==> src/rtl/wu_fetch_mt.sv <==
// Multi-thread WU fetch: per-thread PCs and credit counters, round-robin issue
// onto one shared WU-memory read port, halt retirement and controller redirects.
module wu_fetch_mt #(
    parameter int NUM_THREADS  = 4,
    parameter int ADDR_WIDTH   = 24,
    parameter int FIFO_DEPTH   = 4,
    parameter int MGR_ID_WIDTH = 6,
    parameter int TID_WIDTH    = 2
) (
    input  logic                              clk,
    input  logic                              reset_poweron,
    input  logic [MGR_ID_WIDTH-1:0]           sys__mgr__mgrId,
    input  logic [NUM_THREADS-1:0]            mcntl__wuf__enable,
    input  logic [NUM_THREADS-1:0]            mcntl__wuf__start_valid,
    input  logic [NUM_THREADS*ADDR_WIDTH-1:0] mcntl__wuf__start_addr,
    input  logic [NUM_THREADS-1:0]            xxx__wuf__stall,
    input  logic [NUM_THREADS-1:0]            wud__wuf__credit_return,
    input  logic                              wud__wuf__halt,
    input  logic [TID_WIDTH-1:0]              wud__wuf__halt_tid,
    output logic                              wuf__wum__read,
    output logic [ADDR_WIDTH-1:0]             wuf__wum__addr,
    output logic [TID_WIDTH-1:0]              wuf__wum__tid,
    output logic [NUM_THREADS-1:0]            wuf__mcntl__busy,
    output logic [NUM_THREADS-1:0]            wuf__mcntl__done,
    output logic                              wuf__sys__error
);

    localparam int CRED_W = $clog2(FIFO_DEPTH + 1);

    typedef enum logic [1:0] {
        ST_IDLE = 2'd0,
        ST_RUN  = 2'd1,
        ST_DONE = 2'd2
    } state_e;

    state_e                state_q [NUM_THREADS];
    state_e                state_d [NUM_THREADS];
    logic [ADDR_WIDTH-1:0] pc_q    [NUM_THREADS];
    logic [ADDR_WIDTH-1:0] pc_d    [NUM_THREADS];
    logic [CRED_W-1:0]     cred_q  [NUM_THREADS];
    logic [CRED_W-1:0]     cred_d  [NUM_THREADS];

    logic [TID_WIDTH-1:0]   rr_q, rr_d;
    logic                   read_q, read_d;
    logic [ADDR_WIDTH-1:0]  addr_q, addr_d;
    logic [TID_WIDTH-1:0]   tid_q, tid_d;
    logic [NUM_THREADS-1:0] done_q, done_d;
    logic                   err_q, err_d;

    logic [NUM_THREADS-1:0] start;
    logic [NUM_THREADS-1:0] elig;
    logic                   grant_vld;
    logic [TID_WIDTH-1:0]   grant_tid;

    // Manager id is carried for debug visibility only.
    logic unused_mgr_id;
    assign unused_mgr_id = ^sys__mgr__mgrId;

    // A redirecting thread sits out the cycle so no stale-PC read slips out.
    always_comb begin
        for (int t = 0; t < NUM_THREADS; t++) begin
            start[t] = mcntl__wuf__start_valid[t] & mcntl__wuf__enable[t];
            elig[t]  = (state_q[t] == ST_RUN) & mcntl__wuf__enable[t] &
                       ~xxx__wuf__stall[t] & (cred_q[t] != '0) & ~start[t];
        end
    end

    always_comb begin
        logic [TID_WIDTH:0] sum;
        logic [TID_WIDTH-1:0] idx;
        grant_vld = 1'b0;
        grant_tid = '0;
        sum       = '0;
        idx       = '0;
        for (int i = 0; i < NUM_THREADS; i++) begin
            sum = {1'b0, rr_q} + (TID_WIDTH+1)'(i);
            if (sum >= (TID_WIDTH+1)'(NUM_THREADS)) begin
                sum = sum - (TID_WIDTH+1)'(NUM_THREADS);
            end
            idx = sum[TID_WIDTH-1:0];
            if (!grant_vld && elig[idx]) begin
                grant_vld = 1'b1;
                grant_tid = idx;
            end
        end
    end

    always_comb begin
        logic issue;
        logic halt_hit;
        rr_d   = rr_q;
        read_d = grant_vld;
        addr_d = addr_q;
        tid_d  = tid_q;
        err_d  = err_q;
        done_d = '0;
        issue    = 1'b0;
        halt_hit = 1'b0;

        if (grant_vld) begin
            addr_d = pc_q[grant_tid];
            tid_d  = grant_tid;
            rr_d   = (grant_tid == TID_WIDTH'(NUM_THREADS - 1)) ? '0 : grant_tid + 1'b1;
        end

        for (int t = 0; t < NUM_THREADS; t++) begin
            state_d[t] = state_q[t];
            pc_d[t]    = pc_q[t];
            cred_d[t]  = cred_q[t];
            issue      = grant_vld && (grant_tid == TID_WIDTH'(t));
            halt_hit   = wud__wuf__halt && (wud__wuf__halt_tid == TID_WIDTH'(t)) &&
                         (state_q[t] == ST_RUN);

            // Start beats disable and halt; start and issue never coincide.
            if (start[t]) begin
                state_d[t] = ST_RUN;
                pc_d[t]    = mcntl__wuf__start_addr[t*ADDR_WIDTH +: ADDR_WIDTH];
            end else if (!mcntl__wuf__enable[t]) begin
                state_d[t] = ST_IDLE;
            end else if (halt_hit) begin
                state_d[t] = ST_DONE;
                done_d[t]  = 1'b1;
            end

            if (issue) begin
                pc_d[t] = pc_q[t] + 1'b1;
            end

            if (wud__wuf__credit_return[t] && !issue) begin
                if (cred_q[t] == CRED_W'(FIFO_DEPTH)) begin
                    err_d = 1'b1;
                end else begin
                    cred_d[t] = cred_q[t] + 1'b1;
                end
            end else if (!wud__wuf__credit_return[t] && issue) begin
                cred_d[t] = cred_q[t] - 1'b1;
            end
        end
    end

    always_ff @(posedge clk or posedge reset_poweron) begin
        if (reset_poweron) begin
            for (int t = 0; t < NUM_THREADS; t++) begin
                state_q[t] <= ST_IDLE;
                pc_q[t]    <= '0;
                cred_q[t]  <= CRED_W'(FIFO_DEPTH);
            end
            rr_q   <= '0;
            read_q <= 1'b0;
            addr_q <= '0;
            tid_q  <= '0;
            done_q <= '0;
            err_q  <= 1'b0;
        end else begin
            state_q <= state_d;
            pc_q    <= pc_d;
            cred_q  <= cred_d;
            rr_q    <= rr_d;
            read_q  <= read_d;
            addr_q  <= addr_d;
            tid_q   <= tid_d;
            done_q  <= done_d;
            err_q   <= err_d;
        end
    end

    always_comb begin
        for (int t = 0; t < NUM_THREADS; t++) begin
            wuf__mcntl__busy[t] = (state_q[t] == ST_RUN);
        end
    end

    assign wuf__wum__read   = read_q;
    assign wuf__wum__addr   = addr_q;
    assign wuf__wum__tid    = tid_q;
    assign wuf__mcntl__done = done_q;
    assign wuf__sys__error  = err_q;

endmodule
==> config.mk <==
export PLATFORM = asap7
export DESIGN_NAME = wu_fetch_mt
export DESIGN_NICKNAME = d
export VERILOG_FILES = /design/src/rtl/wu_fetch_mt.sv
export SDC_FILE = /design/constraint.sdc
export NUM_CORES = 1
export LEC_CHECK = 0
export ABC_CLOCK_PERIOD_IN_PS = 530
export BUFFER_PORTS_ARGS = -buffer_cell BUFx2_ASAP7_75t_R
export CAP_MARGIN = 10
export CORE_ASPECT_RATIO = 1.4
export CORE_MARGIN = 1.2
export CORE_UTILIZATION = 44
export CORNER = BC
export CTS_CLUSTER_DIAMETER = 50
export CTS_CLUSTER_SIZE = 12
export DETAILED_ROUTE_END_ITERATION = 7
export GPL_ROUTABILITY_DRIVEN = 0
export PLACE_DENSITY = 0.64
export SYNTH_ARGS = -nofsm -noshare
export SYNTH_HDL_FRONTEND = slang
export SYNTH_SLANG_ARGS = --single-unit
==> constraint.sdc <==
# times in ps, capacitances in fF
create_clock -name clk -period 530 [get_ports clk]
set_clock_uncertainty 5 [all_clocks]
set_input_delay 26.5 -clock clk [delete_from_list [all_inputs] [get_ports clk]]
set_output_delay 26.5 -clock clk [all_outputs]
set_load 0.5 [all_outputs]
### Word-level counts from Yosys, hierarchy flattened

Cells that the tools add are included.

| word-level totals | value |
|---|---|
| register bits | 150 |

| cells by class | value |
|---|---|
| $lt $le $gt $ge | 9 |
| equal/unequal tests | 22 |
| muxes and demuxes | 76 |
| reductions and logical operators | 52 |
| add/subtract/negate cells | 20 |
| bitwise operators | 29 |

Operator list:

| cell | number |
|---|---|
| 24-bit 2-to-1 mux | 10 |
| 24-bit by 1-bit adder with 24-bit output (second input constant) | 4 |
| 24-bit binary-select mux with 2-bit select | 1 |
| 2-bit 2-to-1 mux | 21 |
| 3-bit 2-to-1 mux | 12 |
| 1-bit 2-to-1 mux | 28 |
| 1-bit logical AND | 23 |
| 1-bit bitwise AND | 20 |
| 2-bit nonzero test | 8 |
| 3-bit by 1-bit adder with 3-bit output (second input constant) | 4 |
| 2-bit by 1-bit == test with 1-bit output (second input constant) | 6 |
| 3-bit == test (second input constant) | 4 |
| 3-bit greater-or-equal comparator (second input constant) | 4 |
| 2-bit by 3-bit less-than comparator with 1-bit output (second input constant) | 4 |
| 3-bit by 1-bit inequality test with 1-bit output (second input constant) | 4 |
| 3-bit nonzero test | 4 |
| 3-bit by 1-bit subtractor with 3-bit output (second input constant) | 4 |
| 1-bit zero test | 11 |
| 1-bit binary-select mux with 2-bit select | 4 |
| 2-bit == test (second input constant) | 4 |
| 2-bit inequality test (second input constant) | 4 |
| 1-bit inverter | 8 |
| 2-bit AND reduction | 4 |
| 2-bit by 1-bit subtractor with 2-bit output (second input constant) | 4 |
| other kinds (6) | 8 |

### Longest topological paths before layout

Gate-level depths: netlist (run 1).

| depth | value |
|---|---|
| depth in word-level cells | 28 |
| mapped depth | 11 |
| mapped depth without buffers | 9 |

### Worst setup path after synthesis (run 1)

Ideal clock, no wire load.

| timing path | value |
|---|---|
| kind | reg2reg |
| from | register pc_q[50] (netlist bit) |
| to | register pc_q[66] (netlist bit) |
| arrival | 302.9 ps |
| required time | 510.2 ps |
| slack | 207.3 ps |
| cell stages (with the launch flop) | 10 |
| setup time | 14.8 ps |
| path through | DFFASRHQNx1 -> OR4x2 -> OR5x1 -> OR4x2 -> OR5x1 -> BUFx6f -> OR3x1 -> OR3x1 -> NAND3x1 -> OA211x2 |

| on the way | value |
|---|---|
| longest elaborated chain between the ends | 2 |

Ends and longest elaborated chain:

| element | RTL line | RTL |
|---|---|---|
| from (decl) | 38 | `logic [ADDR_WIDTH-1:0] pc_q [NUM_THREADS];` |
| from (signal assigned) | 156 | `pc_q <= pc_d;` |
| 24-bit by 1-bit adder with 24-bit output | 126 | `pc_d[t] = pc_q[t] + 1'b1;` |
| 24-bit 2-to-1 mux | 125 | `if (issue) begin` |

Every way passes these cells.
A chain may end at the register's enable or synchronous reset.

### Final worst setup path (run 1)

| timing path | value |
|---|---|
| from | register cred_q[9] (netlist bit) |
| to | register pc_q[55] (netlist bit) |

| on the way | value |
|---|---|
| longest elaborated chain between the ends | 18 |

Ends and longest elaborated chain:

| element | RTL line | RTL |
|---|---|---|
| from (decl) | 40 | `logic [CRED_W-1:0] cred_q [NUM_THREADS];` |
| from (signal, indexed assignment) | 146 | `cred_q[t] <= CRED_W'(FIFO_DEPTH);` |
| from (signal assigned) | 157 | `cred_q <= cred_d;` |
| 3-bit nonzero test * | 64 | `~xxx__wuf__stall[t] & (cred_q[t] != '0) & ~start[t];` |
| 1-bit bitwise AND * (2 in a row) | 64 |  |
| 1-bit binary-select mux with 2-bit select | 81 | `if (!grant_vld && elig[idx]) begin` |
| 1-bit 2-to-1 mux (not written as such) | 81 |  |
| 1-bit 2-to-1 mux | 81 |  |
| 1-bit zero test | 81 |  |
| 1-bit logical AND | 81 |  |
| 1-bit 2-to-1 mux | 81 |  |
| 1-bit zero test | 81 |  |
| 1-bit logical AND | 81 |  |
| 1-bit 2-to-1 mux | 81 |  |
| 1-bit zero test | 81 |  |
| 1-bit logical AND | 81 |  |
| 2-bit 2-to-1 mux | 81 |  |
| 2-bit by 1-bit == test with 1-bit output | 110 | `issue = grant_vld && (grant_tid == TID_WIDTH'(t));` |
| 1-bit logical AND * | 110 |  |
| 24-bit 2-to-1 mux or 2-bit nonzero test (tied branches) | - |  |

Every way passes the cells marked *; elsewhere a longest branch is shown, timed or not. The select of a mux whose other input is x is not followed.

==> metrics.txt, run 1 <==
status finished, final reports clean; Pins Over Slew Limit 0; Synth area leader DFFASRHQNx1; commonest non-fill, non-tap cells in the layout BUFx2 (438), INVx1 (150), DFFASRHQNx1 (150), TIEHIx1 (150), AO21x1 (106); core area 311 um^2; unrepaired setup endpoints after global routing false; global route overflow 0; crit path DAT 458 ps; drt total wl 3950 um; post-route setup TNS 0 ps; Final nets 1696; Avg Vias per Cell 7.29; Syn Std Cell Area 139 um^2; Initial DRC Count 431; initial core utilization 0.446; reg-to-reg startpoint cred_q[9]$_DFFE_PP0P_; gr usage total 0.115; number of cell rows 77; Detail Placement HPWL 2800 um; hold crit path type in -> reg; Worst Path Required 573 ps; sequential element share of the synthesized area 0.410; chip height 23.4 um; number of global-route vias before repair 11371; Max Buffers Root-to-Sink 2; Clk pin slew, worst setup/hold paths 12 ps; Synth Register Bits 150; htree depth 4; Resized Gates After CTS 0; worst skew pair latency 64 ps; Max Freq 2410 MHz; Synth cell types 40; largest net degree at the start of global routing 63; final setup fails 0; Clock Sinks 150; Pwr Density 9140 mW/mm^2; TritonCTS clock tree built; Final WS setup 115 ps; Port Buffer Count 152; crit path max fanout 29; number of max-cap violations 0; setup slack at placement 132 ps; Pleak 91.4 nW; hold_sp mcntl__wuf__start_addr[9]; Area growth syn-to-layout 31.8%; Num CTS Buffers 17; crit end category register; Synth area leaders DFFASRHQNx1 (41%), AO21x1 (6.7%), INVx1 (4.8%); top cell type's share of synthesized area 0.410; Tmin final 415 ps; Final ANT Viol Nets 0; WS Path Type reg -> reg; Slew @ Worst Pin 210 ps; fill count 1717; total of warnings raised by yosys 1; layout cell share with drive strength beyond 1 0.408; most common cell after layout, fill and taps aside BUFx2; VDD IR-drop max 2.88 mV; Final Cycle Share 0.783; top-level I/O count 159; CTS root buf BUFx4; die area 408 um^2; Die X-Extent 17.4 um; 1st-pass router iterations 4; syn_area_per_cell 0.135 um^2; total number of vias 12683; Startpoint Class register; Final Hold Viols 0; headroom to the max-slew limit 0.342; Antenna diodes 0; DRC viols 0; first-pass GRT wire length 6010 um; CP Launch Point cred_q[9]$_DFFE_PP0P_; Post-Syn Instances 1025; WL/cell 2.27 um
[timing repair]
action / in CTS / in global routing
hold buffers: 280 / 5
setup buffers: 0 / 0
hold endpoints to repair: 153 / 10
[worst paths after layout]
kind                                                  endpoint  slack, ps  cells past startpoint
max in group asynchronous                 pc_q[51]$_DFFE_PP0P_        394                      5
min in group asynchronous                 pc_q[26]$_DFFE_PP0P_          5                      4
worst max register to register            pc_q[55]$_DFFE_PP0P_        115                      8
worst max-delay path                      pc_q[55]$_DFFE_PP0P_        115                      8
worst min register to register  wuf__wum__addr[14]$_DFFE_PP0P_         34                      1
worst min-delay path                      pc_q[81]$_DFFE_PP0P_          2                      5
[synth_stat cells, drive strengths merged]
library cell / instances
AND2: 35
AND3: 64
AND4: 21
AND5: 3
AO21: 107
AO211: 3
AO22: 2
AO221: 26
AO222: 1
AO32: 37
AOI21: 40
AOI211: 6
AOI22: 5
AOI221: 1
BUF: 62
DFFASRHQN: 150
INV: 151
NAND2: 18
NAND3: 8
NOR2: 34
NOR3: 3
OA21: 35
OA211: 34
OA22: 6
OA222: 11
OAI21: 15
OAI22: 18
OR2: 30
OR3: 45
OR4: 23
OR5: 18
TIEHI: 1
XNOR2: 9
XOR2: 3
[routing by layer]
layer,vias up,global-route usage,wire (um)
M1,4673,-,-
M2,7061,0.254,1380
M3,836,0.247,2070
M4,113,0.0250,360
M5,0,0.0355,140
M6,0,0,0
M7,-,0,0
[registers in the layout, indices dropped and copies added (netlist names)]
name,flops
cred_q,12
pc_q,96
rr_q,2
state_q,8
wuf__mcntl__done,4
wuf__sys__error,1
wuf__wum__addr,24
wuf__wum__read,1
wuf__wum__tid,2
[kinds of logic after synthesis]
family / share of synthesized area
AND/OR/NAND/NOR: 0.207
AO/OA/AOI/OAI: 0.288
other: 0.000315
XOR/XNOR: 0.0139
flip-flops: 0.410
buffers and inverters: 0.0812
[cell type report]
| type | instances | area (um^2) | area share |
|---|---|---|---|
| tap | 154 | 4.49 | 0.0246 |
| multi-input combinational | 661 | 70.6 | 0.386 |
| sequential | 150 | 56.9 | 0.311 |
| tie | 150 | 6.56 | 0.0359 |
| clock buffer | 26 | 5.02 | 0.0274 |
| timing repair buffer | 442 | 32.3 | 0.177 |
| inverter | 151 | 6.63 | 0.0363 |
| clock inverter | 5 | 0.394 | 0.00215 |
[critical path, cell delays in order, from the launching register on]
cell and delay (ps):
DFFASRHQNx1 64, NAND3x1 35, OA211x2 28, AOI211x1 82
OA211x2 94, OA21x2 28, NOR2x1 7, OA222x2 25
BUFx2 14
[through the flow]
| step | hold slack, ps | cell area (um^2) | instances | util | total power [mW] |
|---|---|---|---|---|---|
| floorplan | 23.4 | 145 | 1174 | - | 1.06 |
| global placement | 33.4 | 157 | 1423 | 0.504 | 1.18 |
| detailed placement | 33.7 | 157 | 1423 | 0.504 | 1.18 |
| CTS | 0.259 | 182 | 1734 | 0.587 | 1.67 |
| global route | 0.0316 | 183 | 1739 | 0.588 | 1.72 |
| finish | 1.73 | 183 | 1739 | 0.588 | 1.67 |
[power by group]
group	switching, mW	internal (mW)	total [mW]
logic	0.262	0.309	0.571
registers	0.133	0.531	0.664
clock network	0.170	0.265	0.436
Note: power is estimated with default switching activity, not from simulation.
==> inputs of run 2 (changes only) <==
- ABC_CLOCK_PERIOD_IN_PS: 530 -> 420
- clock period: 530 -> 420 ps (I/O delays scaled with it)
==> metrics.txt, run 2 (synthesis gave the netlist of run 1 again) <==
initial core utilization 0.446; DRC viols 0; crit end category register; P_int 1.37 mW; fin util 0.606; Clk pin slew, worst setup/hold paths 13 ps; Antenna diodes 0; Slew @ Worst Pin 165 ps; number of max-cap violations 0; Pwr Total 2.10 mW; Final ANT Viol Nets 0; first-pass GRT wire length 6060 um; total number of vias 12970; Final Hold Viols 0; top-level I/O count 159; Die X-Extent 17.4 um; WS Path Type reg -> reg; Final Cycle Share 0.878; htree depth 4; 1st-pass router iterations 4; Pins Over Slew Limit 0; Initial DRC Count 393; Pleak 95.9 nW; chip height 23.4 um; Area growth syn-to-layout 35.8%; most common cell after layout, fill and taps aside BUFx2; crit path max fanout 32; number of global-route vias before repair 11484; Max Buffers Root-to-Sink 2; drt total wl 4040 um; switch share 0.349; number of setup buffers added after CTS 0; die area 408 um^2; Seq pwr share 0.398; Port Buffer Count 152; number of cell rows 77; Startpoint Class register; status finished, final reports clean; net switching power 0.733 mW; crit path DAT 413 ps; final setup fails 0; Pwr Density 11100 mW/mm^2; Tmin final 369 ps; worst skew pair latency 65 ps; global route overflow 0; Detail Placement HPWL 2830 um; layout cell share with drive strength beyond 1 0.437; gr usage total 0.116; hold_sp wud__wuf__credit_return[3]; headroom to the max-slew limit 0.486; fill count 1772; Comb pwr share 0.357; R2R Setup Slk 51 ps; hold path depth 4; WL/cell 2.22 um; CTS root buf BUFx4; reg-to-reg startpoint cred_q[9]$_DFFE_PP0P_; Clock Sinks 150; reg2reg path depth 9; Final nets 1776; core area 311 um^2; hold crit path type in -> reg; FF-to-FF End pc_q[45]$_DFFE_PP0P_; max FFs per register 96; commonest non-fill, non-tap cells in the layout BUFx2 (510), INVx1 (150), DFFASRHQNx1 (150), TIEHIx1 (150), AO21x1 (106); TritonCTS clock tree built; Num CTS Buffers 17; largest net degree at the start of global routing 53; Avg Vias per Cell 7.13; Clk pwr share 0.245; Worst Path Required 464 ps; Largest Register pc_q; Worst Hold Path EP cred_q[0]$_DFFE_PP0P_; VDD IR-drop max 3.49 mV; post-route setup TNS 0 ps; unrepaired setup endpoints after global routing false; Max Freq 2710 MHz
## run 2: changes by cell type in the layout (fill, tap and decap cells not counted)
cell and change:
BUFx3 +8, BUFx8 -4, BUFx2 +72, INVx4 +4, INVx5 +1, BUFx6f +1
BUFx12 -1
## run 2: per-layer routing
metal	global-route usage	vias to the layer above	routed length (um)
M7	0	-	0
M4	0.0273	107	400
M6	0	0	0
M1	-	4834	-
M2	0.255	7150	1380
M5	0.0389	0	165
M3	0.243	879	2090
## run 2: how the worst max path moves through the flow
stage / slack (ps) / depth (start not counted) / endpoint / start
floorplan: 0.9 / 1 / cred_q[11]$_DFFE_PP1P_ / reset_poweron
global placement: 78 / 8 / pc_q[66]$_DFFE_PP0P_ / pc_q[50]$_DFFE_PP0P_
detailed placement: 77 / 8 / pc_q[42]$_DFFE_PP0P_ / cred_q[9]$_DFFE_PP0P_
CTS: 60 / 9 / pc_q[42]$_DFFE_PP0P_ / cred_q[9]$_DFFE_PP0P_
global route: 45 / 9 / pc_q[45]$_DFFE_PP0P_ / cred_q[9]$_DFFE_PP0P_
finish: 51 / 9 / pc_q[45]$_DFFE_PP0P_ / cred_q[9]$_DFFE_PP0P_
## run 2: power groups by stage
stage	clock, mW	combinational (mW)	sequential, mW
final	0.515	0.750	0.836
after CTS	0.518	0.735	0.833
after global routing	0.536	0.785	0.845
after floorplan	0	0.530	0.811
after global placement	0	0.648	0.841
after detailed placement	0	0.653	0.843
## run 2: layout make-up
type                       count  area [um^2]  area share
clock buffer                  22         4.16      0.0220
clock inverter                10        0.846     0.00449
inverter                     151         6.63      0.0352
multi-input combinational    661         70.6       0.375
sequential                   150         56.9       0.302
tap                          154         4.49      0.0238
tie                          150         6.56      0.0348
timing repair buffer         522         38.3       0.203
## run 2: critical path: stages, from the launching register on
cell         delay (ps)
DFFASRHQNx1          63
NAND3x1              35
AND3x1               23
AOI22x1              11
AO21x1               29
AND2x2               44
AND2x2               56
OA211x2              46
AOI211x1             10
BUFx2                15
## run 2: through the flow
step                std cells  hold WS [ps]  worst slack [ps]  area (um^2)
CTS                      1760         -24.8              60.2          184
global route             1820        0.0176              45.4          188
floorplan                1174          17.9             0.947          145
finish                   1820          3.27              51.1          188
detailed placement       1432          31.5              76.7          158
global placement         1432          31.7              78.0          158
## run 2: timing repair
action,CTS,global route
hold endpoints to repair,162,35
hold buffers,296,60
resized for setup,0,0
==> inputs of run 3 (changes only) <==
- CTS_BUF_LIST: not set -> BUFx16f_ASAP7_75t_R
- GPL_TIMING_DRIVEN: not set -> 0
- SLEW_MARGIN: not set -> 20
==> metrics.txt, run 3 (synthesis gave the netlist of run 1 again) <==
crit path DAT 372 ps; Avg Vias per Cell 7.34; Clk pin slew, worst setup/hold paths 10 ps; unrepaired setup endpoints after global routing false; Port Buffer Count 151; Final Cell Area 182 um^2; 1st-pass router iterations 4; Final nets 1657; Final ANT Viol Nets 0; Tmin final 346 ps; status finished, final reports clean; core area 311 um^2; Final Hold Viols 0; max FFs per register 96; die area 408 um^2; Pwr Total 2.19 mW; Final Instance Count excl. Fillers 1701; Critical-path top delay cell DFFASRHQNx1; M3 WL 2200 um; Max Buffers Root-to-Sink 2; Largest Register pc_q; most common cell after layout, fill and taps aside BUFx2; Area growth syn-to-layout 31.0%; WS Path Type reg -> reg; Detail Placement HPWL 3150 um; Final Cycle Share 0.824; first-pass GRT wire length 6310 um; initial core utilization 0.446; DRC viols 0; VDD IR-drop max 6.38 mV; Max Freq 2890 MHz; largest net degree at the start of global routing 46; M2 WL 1410 um; Worst Path Required 446 ps; Pleak 92.9 nW; total number of vias 12488; CTS root buf BUFx16f; number of max-cap violations 0; number of setup buffers added after CTS 0; worst-path cell chain OR4x2 -> OR5x1 -> OR4x2 -> OR5x1 -> BUFx6f -> OR3x1 -> OR3x1 -> NAND3x1 -> OA211x2; M4 wire len 410 um; Inst Count DP 1482; gr usage total 0.123; Pins Over Slew Limit 0; hold crit path type in -> reg; fill count 1745; crit end category register; Num CTS Buffers 17; TritonCTS clock tree built; headroom to the max-slew limit 0.733; Die X-Extent 17.4 um; Slew @ Worst Pin 85.6 ps; global route overflow 0; Clock Sinks 150; commonest non-fill, non-tap cells in the layout BUFx2 (398), INVx1 (153), DFFASRHQNx1 (150), TIEHIx1 (150), AO21x1 (106); fin util 0.585; Pwr Density 12100 mW/mm^2; number of cell rows 77; layout cell share with drive strength beyond 1 0.392; number of global-route vias before repair 11455; htree depth 4; Startpoint Class register; chip height 23.4 um; drt total wl 4160 um; CP max stage delay 53 ps; Antenna diodes 0; Initial DRC Count 377; worst skew pair latency 47 ps; Worst Hold Slack 2.61 ps; crit path max fanout 9; placed cell area 162 um^2; final setup fails 0; top-level I/O count 159; WL/cell 2.45 um
run 3: final timing paths:
path | startpoint | to | slack [ps] | depth (start not counted)
max in group asynchronous | reset_poweron | cred_q[11]$_DFFE_PP1P_ | 279 | 6
hold reg to reg | wuf__wum__addr[22]$_DFFE_PP0P_ | wuf__wum__addr[22]$_DFFE_PP0P_ | 34 | 1
setup / recovery | pc_q[49]$_DFFE_PP0P_ | pc_q[66]$_DFFE_PP0P_ | 74 | 9
hold / removal | mcntl__wuf__start_addr[60] | pc_q[36]$_DFFE_PP0P_ | 3 | 3
setup reg to reg | pc_q[49]$_DFFE_PP0P_ | pc_q[66]$_DFFE_PP0P_ | 74 | 9
min in group asynchronous | reset_poweron | pc_q[28]$_DFFE_PP0P_ | 5 | 4
run 3: power by group:
part / internal (mW) / total, mW / switching, mW
Combinational: 0.383 / 0.724 / 0.341
Clock: 0.382 / 0.631 / 0.250
Sequential: 0.671 / 0.835 / 0.165
run 3: stage by stage:
| stage | worst slack [ps] | setup TNS, ps |
|---|---|---|
| floorplan | 0.947 | 0 |
| global placement | -144 | -554 |
| detailed placement | 78.4 | 0 |
| CTS | 76.0 | 0 |
| global route | 65.8 | 0 |
| finish | 73.9 | 0 |
run 3: area by class of cell:
cell class / count / area, um^2 / area share
multi-input cells: 661 / 70.6 / 0.388
inverters: 151 / 6.63 / 0.0365
well taps: 154 / 4.49 / 0.0247
clock buffers: 17 / 5.45 / 0.0300
clock inverters: 15 / 0.948 / 0.00521
repair buffers: 341 / 25.6 / 0.141
tie cells: 150 / 6.56 / 0.0361
flip-flops and latches: 150 / 56.9 / 0.313
plain buffers: 62 / 4.67 / 0.0257
run 3: routing by layer:
layer | track usage | vias to the layer above | share of wire
M1 | - | 4596 | -
M2 | 0.267 | 6902 | 0.34
M3 | 0.265 | 886 | 0.53
M4 | 0.0292 | 104 | 0.099
M5 | 0.0341 | 0 | 0.033
M6 | 0 | 0 | 0
M7 | 0 | - | 0
run 3: critical path, delay by kind of cell (launching register included):
family	cells	cell delay, ps
DFF	1	53
AOI/OAI and AO/OA	1	21
and+or+nand+nor	7	232
buffers and inverters	1	17
run 3: what timing repair did:
item                                   CTS  global route
endpoints found under the hold margin  130             0
gates resized for setup                  0             0
hold buffers                           187             0
